**src/rtl/id_lifecycle_tracker_pkg.sv**
```systemverilog
// ---------------------------------------------------------------------------
// id_lifecycle_tracker_pkg
//   Shared definitions for the instruction-ID lifecycle tracker.
//   - Default parameter values for the tracker and its sub-blocks.
//   - Statistics counter width and type.
// No ports (package).
// ---------------------------------------------------------------------------
package id_lifecycle_tracker_pkg;

  localparam int unsigned TRK_NUM_IDS_DEF      = 8;
  localparam int unsigned TRK_RETIRE_PORTS_DEF = 2;
  localparam int unsigned TRK_WB_PORTS_DEF     = 3;
  localparam int unsigned TRK_MAX_RD_DEF       = 1;

  localparam int unsigned STAT_W = 32;
  typedef logic [STAT_W-1:0] stat_cnt_t;

endpackage

```
**src/rtl/id_lifecycle_tracker_pending_set.sv**
```systemverilog
// ---------------------------------------------------------------------------
// id_pending_set
//   One pending bit per instruction ID. A bit is set when a multicycle
//   instruction issues and cleared when that ID completes on a writeback
//   port. RD_PORTS combinational read ports expose the bits of the IDs the
//   retire logic is looking at this cycle.
//
// Ports:
//   clk, rst      clock, synchronous active-high reset (clears all bits)
//   set_en/set_id set pending for one ID
//   clr_valid     per-writeback-port clear strobe
//   clr_ids       packed clear IDs, port k at [k*IDW +: IDW]
//   rd_ids        packed read IDs, port i at [i*IDW +: IDW]
//   rd_pending    pending bit for each read port
// ---------------------------------------------------------------------------
module id_pending_set
  import id_lifecycle_tracker_pkg::*;
#(
  parameter  int unsigned NUM_IDS  = TRK_NUM_IDS_DEF,
  parameter  int unsigned WB_PORTS = TRK_WB_PORTS_DEF,
  parameter  int unsigned RD_PORTS = TRK_RETIRE_PORTS_DEF,
  localparam int unsigned IDW      = $clog2(NUM_IDS)
) (
  input  logic                    clk,
  input  logic                    rst,
  input  logic                    set_en,
  input  logic [IDW-1:0]          set_id,
  input  logic [WB_PORTS-1:0]     clr_valid,
  input  logic [WB_PORTS*IDW-1:0] clr_ids,
  input  logic [RD_PORTS*IDW-1:0] rd_ids,
  output logic [RD_PORTS-1:0]     rd_pending
);

  logic [NUM_IDS-1:0] pending_q, pending_d;

  always_comb begin
    pending_d = pending_q;
    for (int k = 0; k < WB_PORTS; k++) begin
      if (clr_valid[k]) pending_d[clr_ids[k*IDW +: IDW]] = 1'b0;
    end
    if (set_en) pending_d[set_id] = 1'b1;
  end

  always_ff @(posedge clk) begin
    if (rst) pending_q <= '0;
    else     pending_q <= pending_d;
  end

  always_comb begin
    rd_pending = '0;
    for (int i = 0; i < RD_PORTS; i++) begin
      rd_pending[i] = pending_q[rd_ids[i*IDW +: IDW]];
    end
  end

  // A completion must target an outstanding multicycle ID, and an ID cannot
  // be both issued and completed in the same cycle.
  for (genvar k = 0; k < WB_PORTS; k++) begin : g_chk
    a_wb_pending: assert property (@(posedge clk) disable iff (rst)
      clr_valid[k] |-> pending_q[clr_ids[k*IDW +: IDW]]);
    a_set_clr: assert property (@(posedge clk) disable iff (rst)
      (set_en && clr_valid[k]) |-> (clr_ids[k*IDW +: IDW] != set_id));
  end

endmodule

```
**src/rtl/id_lifecycle_tracker.sv**
```systemverilog
// ---------------------------------------------------------------------------
// id_lifecycle_tracker
//   In-order instruction-ID allocator/retirer. IDs move through
//   fetch (alloc) -> issue -> out-of-order writeback -> in-order retire.
//   Three wrapping pointers (alloc, issue, retire) and two occupancy counts
//   (pre-issue, post-issue) describe the ring of IDs. Up to RETIRE_PORTS
//   oldest post-issue IDs retire per cycle, at most MAX_RD_RETIRES of which
//   may write a register. Retire outputs are registered (1-cycle latency).
//
// Ports:
//   clk, rst                  clock, synchronous active-high reset
//   alloc/alloc_ready/alloc_id       fetch-side allocation handshake
//   issue/issue_id/issue_uses_rd/issue_multicycle  issue of oldest pre-issue ID
//   fetch_flush               drop all pre-issue IDs
//   wb_valid/wb_id            multicycle completion ports
//   retire_hold               block retirement
//   exception_pending         retire through port 0 only
//   retire_valid/ids/count/rd_count  registered retire result
//   pre_issue_count/post_issue_count occupancy
//   stat_full_cycles/stat_rd_limit_cycles  statistics
//
// Build option: define ID_TRACKER_STATS_EN to build the two saturating
// statistics counters; otherwise both stat ports read 0.
// ---------------------------------------------------------------------------
module id_lifecycle_tracker
  import id_lifecycle_tracker_pkg::*;
#(
  parameter  int unsigned NUM_IDS        = TRK_NUM_IDS_DEF,
  parameter  int unsigned RETIRE_PORTS   = TRK_RETIRE_PORTS_DEF,
  parameter  int unsigned WB_PORTS       = TRK_WB_PORTS_DEF,
  parameter  int unsigned MAX_RD_RETIRES = TRK_MAX_RD_DEF,
  localparam int unsigned IDW            = $clog2(NUM_IDS),
  localparam int unsigned CNTW           = IDW + 1,
  localparam int unsigned RCW            = $clog2(RETIRE_PORTS + 1),
  localparam int unsigned RDW            = $clog2(MAX_RD_RETIRES + 1)
) (
  input  logic                        clk,
  input  logic                        rst,
  input  logic                        alloc,
  output logic                        alloc_ready,
  output logic [IDW-1:0]              alloc_id,
  input  logic                        issue,
  output logic [IDW-1:0]              issue_id,
  input  logic                        issue_uses_rd,
  input  logic                        issue_multicycle,
  input  logic                        fetch_flush,
  input  logic [WB_PORTS-1:0]         wb_valid,
  input  logic [WB_PORTS*IDW-1:0]     wb_id,
  input  logic                        retire_hold,
  input  logic                        exception_pending,
  output logic [RETIRE_PORTS-1:0]     retire_valid,
  output logic [RETIRE_PORTS*IDW-1:0] retire_ids,
  output logic [RCW-1:0]              retire_count,
  output logic [RDW-1:0]              retire_rd_count,
  output logic [CNTW-1:0]             pre_issue_count,
  output logic [CNTW-1:0]             post_issue_count,
  output stat_cnt_t                   stat_full_cycles,
  output stat_cnt_t                   stat_rd_limit_cycles
);

  localparam int unsigned SUMW = CNTW + 1;

  typedef struct packed {
    logic [RETIRE_PORTS-1:0]     valid;
    logic [RETIRE_PORTS*IDW-1:0] ids;
    logic [RCW-1:0]              count;
    logic [RDW-1:0]              rd_count;
  } id_tracker_retire_t;

  function automatic logic [RETIRE_PORTS*IDW-1:0] reset_ids();
    logic [RETIRE_PORTS*IDW-1:0] v;
    v = '0;
    for (int i = 0; i < RETIRE_PORTS; i++) v[i*IDW +: IDW] = IDW'(i);
    return v;
  endfunction

  logic [IDW-1:0]              alloc_ptr_q, alloc_ptr_d;
  logic [IDW-1:0]              issue_ptr_q, issue_ptr_d;
  logic [IDW-1:0]              retire_ptr_q, retire_ptr_d;
  logic [CNTW-1:0]             pre_q, pre_d;
  logic [CNTW-1:0]             post_q, post_d;
  logic [NUM_IDS-1:0]          uses_rd_q, uses_rd_d;
  id_tracker_retire_t          ret_q, ret_d;

  logic [RETIRE_PORTS*IDW-1:0] port_ids;
  logic [RETIRE_PORTS-1:0]     pend_rd;
  logic [RETIRE_PORTS-1:0]     r_valid;
  logic [RCW-1:0]              r_cnt;
  logic [RDW-1:0]              r_rd_cnt;
  logic                        rd_stop;

  assign alloc_ready = (SUMW'(pre_q) + SUMW'(post_q)) < SUMW'(NUM_IDS);
  assign alloc_id    = alloc_ptr_q;
  assign issue_id    = issue_ptr_q;

  always_comb begin
    port_ids = '0;
    for (int i = 0; i < RETIRE_PORTS; i++) begin
      port_ids[i*IDW +: IDW] = retire_ptr_q + IDW'(i);
    end
  end

  id_pending_set #(
    .NUM_IDS  (NUM_IDS),
    .WB_PORTS (WB_PORTS),
    .RD_PORTS (RETIRE_PORTS)
  ) u_pending (
    .clk        (clk),
    .rst        (rst),
    .set_en     (issue && issue_multicycle),
    .set_id     (issue_ptr_q),
    .clr_valid  (wb_valid),
    .clr_ids    (wb_id),
    .rd_ids     (port_ids),
    .rd_pending (pend_rd)
  );

  // Retire decision. A port retires only if every older port retires, so
  // the first blocked port (for any reason) ends the group. rd_stop marks a
  // group whose only obstacle was the rd-writing retirement limit.
  always_comb begin
    logic chain;
    logic base_ok;
    logic rd_ok;
    logic cur_rd;
    r_valid  = '0;
    r_cnt    = '0;
    r_rd_cnt = '0;
    rd_stop  = 1'b0;
    chain    = 1'b1;
    base_ok  = 1'b0;
    rd_ok    = 1'b0;
    cur_rd   = 1'b0;
    for (int i = 0; i < RETIRE_PORTS; i++) begin
      cur_rd  = uses_rd_q[port_ids[i*IDW +: IDW]];
      base_ok = chain && (post_q > CNTW'(i)) && !pend_rd[i] && !retire_hold &&
                ((i == 0) || !exception_pending);
      rd_ok   = !cur_rd || (r_rd_cnt < RDW'(MAX_RD_RETIRES));
      if (base_ok && !rd_ok) rd_stop = 1'b1;
      r_valid[i] = base_ok && rd_ok;
      if (r_valid[i]) begin
        r_cnt = r_cnt + RCW'(1);
        if (cur_rd) r_rd_cnt = r_rd_cnt + RDW'(1);
      end
      chain = r_valid[i];
    end
  end

  // A flush restarts allocation right behind the issue point, so the ID
  // issuing this cycle (if any) is kept and any concurrent alloc is dropped.
  always_comb begin
    if (fetch_flush) begin
      alloc_ptr_d = issue_ptr_q + IDW'(issue);
      pre_d       = '0;
    end else begin
      alloc_ptr_d = alloc_ptr_q + IDW'(alloc);
      pre_d       = pre_q + CNTW'(alloc) - CNTW'(issue);
    end
    issue_ptr_d  = issue_ptr_q + IDW'(issue);
    // The ID issuing this cycle is not yet in post_q, so it cannot retire now.
    post_d       = post_q + CNTW'(issue) - CNTW'(r_cnt);
    retire_ptr_d = retire_ptr_q + IDW'(r_cnt);

    uses_rd_d = uses_rd_q;
    if (issue) uses_rd_d[issue_ptr_q] = issue_uses_rd;

    ret_d.valid    = r_valid;
    ret_d.ids      = port_ids;
    ret_d.count    = r_cnt;
    ret_d.rd_count = r_rd_cnt;
  end

  // ---- register boundary: tracker state and retire outputs ----
  always_ff @(posedge clk) begin
    if (rst) begin
      alloc_ptr_q    <= '0;
      issue_ptr_q    <= '0;
      retire_ptr_q   <= '0;
      pre_q          <= '0;
      post_q         <= '0;
      ret_q.valid    <= '0;
      ret_q.ids      <= reset_ids();
      ret_q.count    <= '0;
      ret_q.rd_count <= '0;
    end else begin
      alloc_ptr_q  <= alloc_ptr_d;
      issue_ptr_q  <= issue_ptr_d;
      retire_ptr_q <= retire_ptr_d;
      pre_q        <= pre_d;
      post_q       <= post_d;
      ret_q        <= ret_d;
    end
  end

  // uses_rd is always written at issue before it is read at retire.
  always_ff @(posedge clk) begin
    uses_rd_q <= uses_rd_d;
  end

  assign retire_valid     = ret_q.valid;
  assign retire_ids       = ret_q.ids;
  assign retire_count     = ret_q.count;
  assign retire_rd_count  = ret_q.rd_count;
  assign pre_issue_count  = pre_q;
  assign post_issue_count = post_q;

`ifdef ID_TRACKER_STATS_EN
  function automatic stat_cnt_t sat_inc(input stat_cnt_t v, input logic en);
    return (en && (v != '1)) ? v + stat_cnt_t'(1) : v;
  endfunction

  stat_cnt_t full_cyc_q, full_cyc_d;
  stat_cnt_t rd_lim_q, rd_lim_d;

  always_comb begin
    full_cyc_d = sat_inc(full_cyc_q, !alloc_ready);
    rd_lim_d   = sat_inc(rd_lim_q, rd_stop);
  end

  // ---- register boundary: statistics ----
  always_ff @(posedge clk) begin
    if (rst) begin
      full_cyc_q <= '0;
      rd_lim_q   <= '0;
    end else begin
      full_cyc_q <= full_cyc_d;
      rd_lim_q   <= rd_lim_d;
    end
  end

  assign stat_full_cycles     = full_cyc_q;
  assign stat_rd_limit_cycles = rd_lim_q;
`else
  // The rd-limit flag only feeds the statistics counters.
  logic stats_unused;
  assign stats_unused         = rd_stop;
  assign stat_full_cycles     = '0;
  assign stat_rd_limit_cycles = '0;
`endif

  a_alloc_ready: assert property (@(posedge clk) disable iff (rst)
    alloc |-> alloc_ready);
  a_issue_nonempty: assert property (@(posedge clk) disable iff (rst)
    issue |-> (pre_q != '0));

endmodule

```
**config.mk**
```make
export PLATFORM = ihp-sg13g2
export DESIGN_NAME = id_lifecycle_tracker
export DESIGN_NICKNAME = d
export VERILOG_FILES = /design/src/rtl/id_lifecycle_tracker_pkg.sv /design/src/rtl/id_lifecycle_tracker_pending_set.sv /design/src/rtl/id_lifecycle_tracker.sv
export SDC_FILE = /design/constraint.sdc
export NUM_CORES = 1
export LEC_CHECK = 0
export BUFFER_PORTS_ARGS = -buffer_cell sg13g2_buf_2
export CORE_MARGIN = 20
export CORE_UTILIZATION = 55
export CTS_CLUSTER_DIAMETER = 150
export DETAILED_ROUTE_END_ITERATION = 7
export PLACE_DENSITY = 0.95
export REMOVE_ABC_BUFFERS = 1
export SLEW_MARGIN = 20
export SYNTH_ARGS = -nofsm -noshare
export SYNTH_HDL_FRONTEND = slang
export SYNTH_SLANG_ARGS = --single-unit
```
**constraint.sdc**
```tcl
create_clock -name clk -period 3.7 [get_ports clk]
set_input_delay 0.555 -clock clk [delete_from_list [all_inputs] [get_ports clk]]
set_output_delay 0.555 -clock clk [all_outputs]
set_load 0.02 [all_outputs]
```
==> results of run 1 <==
-- area by class of cell --
class                      count  area, sq um  area share, %
clock buffer                   9          131           2.17
clock inverter                 5         27.2          0.452
inverter                      14         78.0           1.30
multi-input combinational    218         2400           39.8
sequential                    43         2110           35.0
tie                          107          777           12.9
timing repair buffer          58          504           8.38
-- power by group through the flow --
stage                     logic, uW  clock network [uW]  registers, uW
after global placement          362                   0            761
after floorplan                 251                   0            782
final                           383                 196            755
after CTS                       377                 203            755
after detailed placement        375                   0            763
after global routing            414                 221            761
-- state kept, by name, indices dropped and copies added, names as in the netlist --
register             count
post_issue_count         4
uses_rd_q                8
retire_rd_count          1
issue_id                 3
retire_count             1
retire_valid             2
retire_ids               6
u_pending.pending_q      8
alloc_id                 3
pre_issue_count          4
retire_ptr_q             3
-- worst reg2reg max path, delay by kind of cell, from the launching register on --
| kind | cells | stage delay, ns |
|---|---|---|
| flip-flops | 1 | 0.24 |
| AO/OA/AOI/OAI | 3 | 0.38 |
| buffers and inverters | 2 | 0.32 |
| multiplexers | 2 | 0.41 |
| AND/OR/NAND/NOR | 2 | 0.34 |
-- metrics by stage --
step / cell area [sq um] / setup slack, ns / util (%) / instances
global route: 6020 / 1.84 / 65.7 / 454
global placement: 5860 / 2.04 / 64.0 / 440
floorplan: 5360 / 2.12 / - / 382
finish: 6020 / 1.91 / 65.7 / 454
detailed placement: 5860 / 1.93 / 64.0 / 440
CTS: 6020 / 1.92 / 65.7 / 454
-- cells by family (layout without fill, tap and decap cells) --
group	Yosys count	in the layout	share of synthesized area, %
muxes	28	28	11.3
xor gates and xnor gates	15	15	4.17
other	2	107	0.278
DFF	43	43	40.3
and+or+nand+nor	129	129	21.4
AOI/OAI and AO/OA	46	46	9.06
buffers and inverters	90	86	13.5
-- final timing paths --
check | endpoint | from | slack [ns] | depth (start not counted)
hold / removal | u_pending.pending_q[2] | u_pending.pending_q[2] | 0.33 | 2
hold reg to reg | u_pending.pending_q[2] | u_pending.pending_q[2] | 0.33 | 2
setup / recovery | post_issue_count[1] | retire_ptr_q[1] | 1.91 | 9
setup reg to reg | post_issue_count[1] | retire_ptr_q[1] | 1.91 | 9
-- layout by cell type (no fill, tap or decap), types with 5 or more instances in the layout --
cell type | synthesis | final
a21oi_1 | 18 | 18
a22oi_1 | 8 | 8
and2_1 | 10 | 10
buf_1 | 69 | 12
buf_2 | 2 | 46
buf_4 | 1 | 9
dfrbpq_1 | 43 | 43
inv_1 | 13 | 18
mux2_1 | 23 | 23
nand2_1 | 21 | 21
nand2b_1 | 8 | 8
nand3_1 | 13 | 13
nor2_1 | 31 | 31
nor2b_1 | 14 | 14
nor3_1 | 17 | 17
o21ai_1 | 11 | 11
tiehi | 1 | 43
tielo | 1 | 64
xnor2_1 | 10 | 10
xor2_1 | 5 | 5
-- layer usage --
metal / track usage [%] / wire length (microns) / share of wire [%] / vias to the layer above
Metal1: - / - / - / 1256
Metal2: 19.8 / 5680 / 56 / 1008
Metal3: 10.9 / 4230 / 41 / 53
Metal4: 0 / 300 / 2.9 / 0
Metal5: 0 / 0 / 0 / -
==> metrics.md, run 1 <==
| Metric | Value |
|---|---|
| # Post-CTS Setup Buffers | 0 |
| Yosys cell types | 34 |
| CP Buf/Inv Count | 2 |
| Die Wd | 137 microns |
| Avg Vias per Cell | 5.10 |
| Fin nets | 472 |
| Drt initial violations | 164 |
| Clock power share | about 15% |
| Max Buffers Root-to-Sink | 2 |
| Yosys warning count | 1 |
| Most common cell in the netlist | buf_1 |
| Actual slew at the worst max-slew pin | between 0.2 and 0.3 ns |
| CP endpoint kind | register |
| Setup CP Type | reg -> reg |
| Cell taking the most area after synthesis | dfrbpq_1 |
| Share of cells above drive strength 1 | between 10% and 20% |
| Detailed Route WL | 10,200 microns |
| GRT Util Overall | 7.40% |
| Crit share post-route | 48.3% |
| Switching power | 357 uW |
| Leakage | 0.222 uW |
| Fmax | around 0.56 GHz |
| RSZ-0062 raised after global routing | no |
| Setup violations, final | 0 |
| Status | finished clean |
| Antenna violations before repair | 0 |
| Slew Limit Fails | 0 |
| Setup_tns | 0 ns |
| Worst-Skew Late Latency | 0.23 ns |
| Initial core utilization | 57.0% |
| DR pass1 iterations | 4 |
| Clock sinks | 43 |
| Crit path cell chain | buf_1, mux2_1, mux4_1, or3_2, buf_1, or2_1, a221oi_1, o21ai_1, a21oi_2 |
| CTS clk-pin slew, worst paths | 0.04 ns |
| Die ar. | 18,900 sq um |
| Period minus WS final | 1.79 ns |
| Dpl hpwl | slightly below 9000 microns |
| Peak supply drop | about 0.0016 V |
| Net Sw Frac | 26.8% |
| Die Y | 137 microns |
| GRT overflow | 0 |
| Most used cell, CP | buf_1 |
| CTS tree | built |
| Fillcell total | 475 |
| Number of nets with antenna violations after routing | 0 |
| Required time of the critical path | 3.81 ns |
| P&R area growth vs syn | 15.2% |
| Max-fanout violation count | 0 |
| Largest net degree at the start of global routing | 9 |
| Core Rows | 25 |
| Synth Flop Type | dfrbpq_1 |
| Largest stage delay, worst path | 0.24 ns |
| CP max FO | 8 |
| Register area share after synthesis | 40.3% |
| First-pass GRT wire length | 15,600 microns |
| Worst path top cell family by delay | multiplexers |
| Synthesized flop and latch total | 43 |
| Worst path slowest cell | dfrbpq_1 |
| # hold bufs at CTS | 0 |
| Cell Area, Synth | 5220 sq um |
| Tot Pwr | 1330 uW |
| Num tapcells | 0 |
| Clk root buf | buf_4 |
| Max-capacitance violation count | 0 |
| Vias in the first global route | 2,327 |
| Diode count | 0 |
| Vias | 2,317 |
| Final hold vios | 0 |
| Pwr/cell area | ~220 nW/um^2 |
| Internal | slightly below 1000 uW |
| Residual DRC | 0 |
| Number of I/O pins | 111 |
| Syn avg cell area | roughly 15 sq um |
| Synth Instances | 353 |
| Post_cts resized | 0 |
| CTS Buf Count | 9 |
| Combinational share of power | 28.7% |
| Synth top area share | 40.3% |
| Hold Crit Class | reg -> reg |
| Synth cell count leaders | 69 x buf_1, 43 x dfrbpq_1, 31 x nor2_1 |
| Power share of the sequential group | 56.6% |
| Core footprint | 9160 sq um |
| DR WL/cell | 22.5 microns |
| Relative slew margins | 88.7% |
| Synth area leaders | dfrbpq_1 40%, buf_1 9.6%, mux2_1 8.0%, nor2_1 4.3%, a21oi_1 3.1% |
| CP arrival | roughly 1.9 ns |
| Routability cong. | 0.597 |
| Type of origin of the critical path | register |
| Layout Skew | about 0.0036 ns |
| H-Tree Depth | 3 |
| Port Buffer Count | 46 |
| Worst hold margin | 0.325 ns |
(Power assumes the default switching activity.)
==> run 2: changes to the inputs <==
- CORE_UTILIZATION: 55 -> 52
- PLACE_DENSITY: 0.95 -> 0.92
- clock period: 3.7 -> 1.66 ns (I/O delays scaled with it)
==> metrics.md, run 2 (synthesis gave the netlist of run 1 again) <==
| Metric | Value |
|---|---|
| Vias in the first global route | 2,349 (was 2,327) |
| Port Buffer Count | 46 (unchanged) |
| Inst Count DP | 441 (was 440) |
| Max Buffers Root-to-Sink | 2 (unchanged) |
| Drt initial violations | 198 (was 164) |
| Setup WS pre-CTS | 0.0582 ns (was 1.93 ns) |
| DR WL/cell | 22.8 microns (was 22.5 microns) |
| Setup violations, final | 0 (unchanged) |
| Antenna violations before repair | 0 (unchanged) |
| GRT overflow | 0 (unchanged) |
| Relative slew margins | 88.0% (was 88.7%) |
| Most frequent cells in the layout | 64 x tielo, 49 x buf_2, 43 x dfrbpq_1, 43 x tiehi, 31 x nor2_1 (was 64 x tielo, 46 x buf_2, 43 x dfrbpq_1, 43 x tiehi, 31 x nor2_1) |
| Dpl hpwl | 8690 microns (was 8640 microns) |
| Share of cells above drive strength 1 | 13.9% (was 13.4%) |
| H-Tree Depth | 3 (unchanged) |
| Required time of the critical path | 1.78 ns (was 3.81 ns) |
| Setup CP Type | reg -> reg (unchanged) |
| Worst path top cell family by delay | multiplexers (unchanged) |
| Number of I/O pins | 111 (unchanged) |
| Routability cong. | 0.591 (was 0.597) |
| Diode count | 0 (unchanged) |
| Num tapcells | 0 (unchanged) |
| Type of origin of the critical path | register (unchanged) |
| CP Buf/Inv Count | 0 (was 2) |
| Fin nets | 478 (was 472) |
| Largest net degree at the start of global routing | 9 (unchanged) |
| Commonest non-fill, non-tap cell in the layout | tielo (unchanged) |
| Max-capacitance violation count | 0 (unchanged) |
| Crit share post-route | 95.6% (was 48.3%) |
| Residual DRC | 0 (unchanged) |
| Leakage | 0.235 uW (was 0.222 uW) |
| CTS clk-pin slew, worst paths | 0.05 ns (was 0.04 ns) |
| Vias | 2,369 (was 2,317) |
| P&R area growth vs syn | 16.2% (was 15.2%) |
| Core footprint | 9430 sq um (was 9160 sq um) |
| CP endpoint kind | register (unchanged) |
| Fmax | 0.630 GHz (was 0.560 GHz) |
| CTS tree | built (unchanged) |
| Number of nets with antenna violations after routing | 0 (unchanged) |
| Crit path cell chain | mux2_1, mux4_1, or3_2, nand2_1, a21oi_1, nor3_1, mux2_1 (was buf_1, mux2_1, mux4_1, or3_2, buf_1, or2_1, a221oi_1, o21ai_1, a21oi_2) |
| Detailed Route WL | 10,500 microns (was 10,200 microns) |
| Max-fanout violation count | 0 (unchanged) |
| Worst-Skew Late Latency | 0.23 ns (about the same) |
| Most used cell, CP | mux2_1 (was buf_1) |
| CP arrival | 1.70 ns (was 1.90 ns) |
| Largest stage delay, worst path | 0.27 ns (was 0.24 ns) |
| First-pass GRT wire length | 15,700 microns (was 15,600 microns) |
| Die ar. | 19,700 sq um (was 18,900 sq um) |
| Layout Skew | 0.00630 ns (was 0.00358 ns) |
| Clk root buf | buf_4 (unchanged) |
| CP max FO | 8 (unchanged) |
| Die Y | 140 microns (was 137 microns) |
| Die Wd | 140 microns (was 137 microns) |
| Final hold vios | 0 (unchanged) |
| Status | finished clean (unchanged) |
| Initial core utilization | 55.4% (was 57.0%) |
| Peak supply drop | 0.00646 V (was 0.00163 V) |
| Avg Vias per Cell | 5.15 (was 5.10) |
| CTS Buf Count | 9 (unchanged) |
| Final std cells w/o fill | 460 (was 454) |
| Slew Limit Fails | 0 (unchanged) |
| Clock sinks | 43 (unchanged) |
| Setup ws final | 0.0738 ns (was 1.91 ns) |
| Worst path slowest cell | dfrbpq_1 (unchanged) |
| DR pass1 iterations | 4 (unchanged) |
| Pwr/cell area | 496 nW/um^2 (was 222 nW/um^2) |
| Period minus WS final | 1.59 ns (was 1.79 ns) |
| Hold Crit Class | in -> reg (was reg -> reg) |
| Core Rows | 25 (unchanged) |
| Actual slew at the worst max-slew pin | 0.300 ns (was 0.284 ns) |
| GRT Util Overall | 7.23% (was 7.40%) |
run 2: cell count changes in the layout (fill, tap and decap cells not counted):
| cell | change |
|---|---|
| buf_2 | +3 |
| buf_1 | +3 |
run 2: path summary, 6_finish.rpt:
kind                   start                   to  slack, ns  depth (start not counted)
max          retire_ptr_q[1]  post_issue_count[2]       0.07                          7
min                      rst        retire_ids[5]       0.21                          2
max reg2reg  retire_ptr_q[1]  post_issue_count[2]       0.07                          7
min reg2reg     uses_rd_q[2]         uses_rd_q[2]       0.34                          1
run 2: stage by stage:
step	cell area, sq um	util (%)	setup TNS, ns	hold slack (ns)	total power [uW]
after floorplan	5360	-	0	0.285	2300
after global placement	5870	62.2	0	0.314	2510
after detailed placement	5870	62.2	0	0.327	2540
after CTS	6030	63.9	0	0.197	2980
after global routing	6070	64.3	-0.133	0.194	3140
final	6070	64.3	0	0.207	3010
run 2: final cells by class:
type,count,area (sq um)
Fill cell,493,3370
Sequential cell,43,2110
Clock buffer,9,131
Timing Repair Buffer,64,553
Clock inverter,5,27.2
Tie cell,107,777
Inverter,14,78.0
Multi-Input combinational cell,218,2400
run 2: what timing repair did:
action,CTS,global route
gates resized for setup,0,2
hold buffers,0,0
setup buffers,0,5
endpoints found under the setup margin,0,6
endpoints found under the hold margin,0,0
run 2: metal layers:
| metal | wire (microns) | track usage (%) |
|---|---|---|
| Metal2 | 5700 | 19.3 |
| Metal3 | 4380 | 10.7 |
| Metal4 | 425 | 0 |
| Metal5 | 3 | 0 |
run 2: power breakdown:
group          switching [uW]  total (uW)  internal [uW]
clock network             230         438            208
registers                93.5        1690           1590
logic                     487         884            397
total                     811        3010           2200
==> run 3: changes to the inputs <==
- CORE_ASPECT_RATIO: not set -> 0.6
- SLEW_MARGIN: 20 -> 15
==> metrics.md, run 3 (synthesis gave the netlist of run 1 again) <==
| Metric | Value |
|---|---|
| RSZ-0062 raised after global routing | no |
| Avg Vias per Cell | 5.14 (was 5.15) |
| Antenna violations before repair | 0 (unchanged) |
| Num tapcells | 0 (unchanged) |
| Inst Count DP | 441 (unchanged) |
| First-pass GRT wire length | 16,300 microns (was 15,700 microns) |
| Metal2 wire length | 5790 microns (was 5700 microns) |
| Layout Skew | 0.00740 ns (was 0.00630 ns) |
| Port Buffer Count | 46 (unchanged) |
| Routability cong. | 0.546 (was 0.591) |
| Setup violations, final | 0 (unchanged) |
| Die Wd | 169 microns (was 140 microns) |
| CP endpoint kind | register (unchanged) |
| Status | finished clean (unchanged) |
| GRT Util Overall | 7.40% (was 7.23%) |
| Residual DRC | 0 (unchanged) |
| Peak supply drop | 0.0122 V (was 0.00646 V) |
| Vias | 2,345 (was 2,369) |
| CTS Buf Count | 9 (unchanged) |
| P&R area growth vs syn | 15.8% (was 16.2%) |
| Number of I/O pins | 111 (unchanged) |
| Vias in the first global route | 2,443 (was 2,349) |
| Fmax | 0.644 GHz (was 0.630 GHz) |
| Period minus WS final | 1.55 ns (was 1.59 ns) |
| Max-fanout violation count | 0 (unchanged) |
| Share of cells above drive strength 1 | 14.0% (was 13.9%) |
| Slew Limit Fails | 0 (unchanged) |
| Detailed Route WL | 10,800 microns (was 10,500 microns) |
| Actual slew at the worst max-slew pin | 0.271 ns (was 0.300 ns) |
| DR top layer | Metal5 (unchanged) |
| Worst-Skew Late Latency | 0.23 ns (about the same) |
| Clock sinks | 43 (unchanged) |
| CP arrival | 1.67 ns (was 1.70 ns) |
| CTS clk-pin slew, worst paths | 0.05 ns (about the same) |
| Commonest non-fill, non-tap cell in the layout | tielo (unchanged) |
| H-Tree Depth | 3 (unchanged) |
| CTS tree | built (unchanged) |
| Max-capacitance violation count | 0 (unchanged) |
| # hold bufs at CTS | 0 (unchanged) |
| Fin nets | 474 (was 478) |
| Routed Metal4 length | 253 microns (was 425 microns) |
| Fillcell total | 497 (was 493) |
| Diode count | 0 (unchanged) |
| Final hold vios | 0 (unchanged) |
| CP max FO | 7 (was 8) |
| Core footprint | 9270 sq um (was 9430 sq um) |
| DR pass1 iterations | 4 (unchanged) |
| Crit share post-route | 93.6% (was 95.6%) |
| Drt initial violations | 135 (was 198) |
| Dpl hpwl | 9060 microns (was 8690 microns) |
| DR WL/cell | 23.6 microns (was 22.8 microns) |
| Die Y | 118 microns (was 140 microns) |
| Die ar. | 19,900 sq um (was 19,700 sq um) |
| Setup CP Type | reg -> reg (unchanged) |
| Leakage | 0.221 uW (was 0.235 uW) |
| GRT overflow | 0 (unchanged) |
| Initial core utilization | 56.3% (was 55.4%) |
| Setup_tns | 0 ns (unchanged) |
| Final std cells w/o fill | 456 (was 460) |
| Number of nets with antenna violations after routing | 0 (unchanged) |
| Hold Crit Class | in -> reg (unchanged) |
| Relative slew margins | 89.2% (was 88.0%) |
| Clk root buf | buf_4 (unchanged) |
| Routed length on Metal3 | 4710 microns (was 4380 microns) |
| Type of origin of the critical path | register (unchanged) |
| Core Rows | 19 (was 25) |
| Most frequent cells in the layout | 64 x tielo, 46 x buf_2, 43 x tiehi (was 64 x tielo, 49 x buf_2, 43 x dfrbpq_1, 43 x tiehi, 31 x nor2_1) |
| Largest net degree at the start of global routing | 9 (unchanged) |
| Required time of the critical path | 1.78 ns (about the same) |
| Max Buffers Root-to-Sink | 2 (unchanged) |
| Pwr/cell area | 499 nW/um^2 (was 496 nW/um^2) |
==> run 3: cell count changes in the layout (fill, tap and decap cells not counted) <==
cell,delta
dfrbpq_1,-1
dfrbpq_2,+1
buf_2,-3
buf_1,-3
buf_4,+2
==> run 3: through the flow <==
stage / utilization, % / setup slack (ns) / hold WS [ns] / power (uW) / cell area (sq um)
floorplan: - / 0.0807 / 0.285 / 2300 / 5360
global placement: 63.3 / 0.181 / 0.317 / 2520 / 5870
detailed placement: 63.3 / 0.0154 / 0.333 / 2550 / 5870
CTS: 65.0 / 0.00473 / 0.218 / 3000 / 6030
global route: 65.3 / 0.0255 / 0.220 / 3160 / 6050
finish: 65.3 / 0.106 / 0.224 / 3020 / 6050
==> run 3: report_power, final <==
group | internal, uW | total (uW) | switching, uW
clock network | 208 | 452 | 244
registers | 1590 | 1690 | 101
logic | 395 | 875 | 480
total | 2200 | 3020 | 825
==> run 3: metal layers <==
metal | up-vias | GRT usage (%)
Metal4 | 5 | 0.0230
Metal2 | 1026 | 18.6
Metal1 | 1252 | -
Metal5 | - | 0
Metal3 | 62 | 11.7
==> run 3: area by class of cell <==
type	count	area (sq um)	area share, %
Sequential cell	43	2110	34.8
Clock buffer	9	131	2.16
Tie cell	107	777	12.8
Multi-Input combinational cell	218	2400	39.6
Inverter	14	78.0	1.29
Timing Repair Buffer	60	533	8.82
Clock inverter	5	27.2	0.450
==> run 3: worst max-delay path: stages (launching register included) <==
cell	delay [ns]
dfrbpq_2	0.24
buf_4	0.14
mux2_1	0.18
nor3_1	0.16
nor3_1	0.13
nand3_1	0.07
buf_4	0.11
a21oi_1	0.09
nor3_1	0.13
mux2_1	0.20
==> run 3: path summary, 6_finish.rpt <==
path                         from         endpoint  slack [ns]  depth (start not counted)
setup / recovery  retire_ptr_q[1]  retire_ptr_q[2]        0.11                          9
hold / removal                rst      alloc_id[2]        0.22                          2
setup reg to reg  retire_ptr_q[1]  retire_ptr_q[2]        0.11                          9
hold reg to reg      uses_rd_q[2]     uses_rd_q[2]        0.34                          1
==> run 3: repair_timing <==
action                                  in CTS  in global routing
pin swaps                                    1                  1
endpoints found under the setup margin       1                  6
gates resized for setup                      0                  2
setup buffers                                0                  1
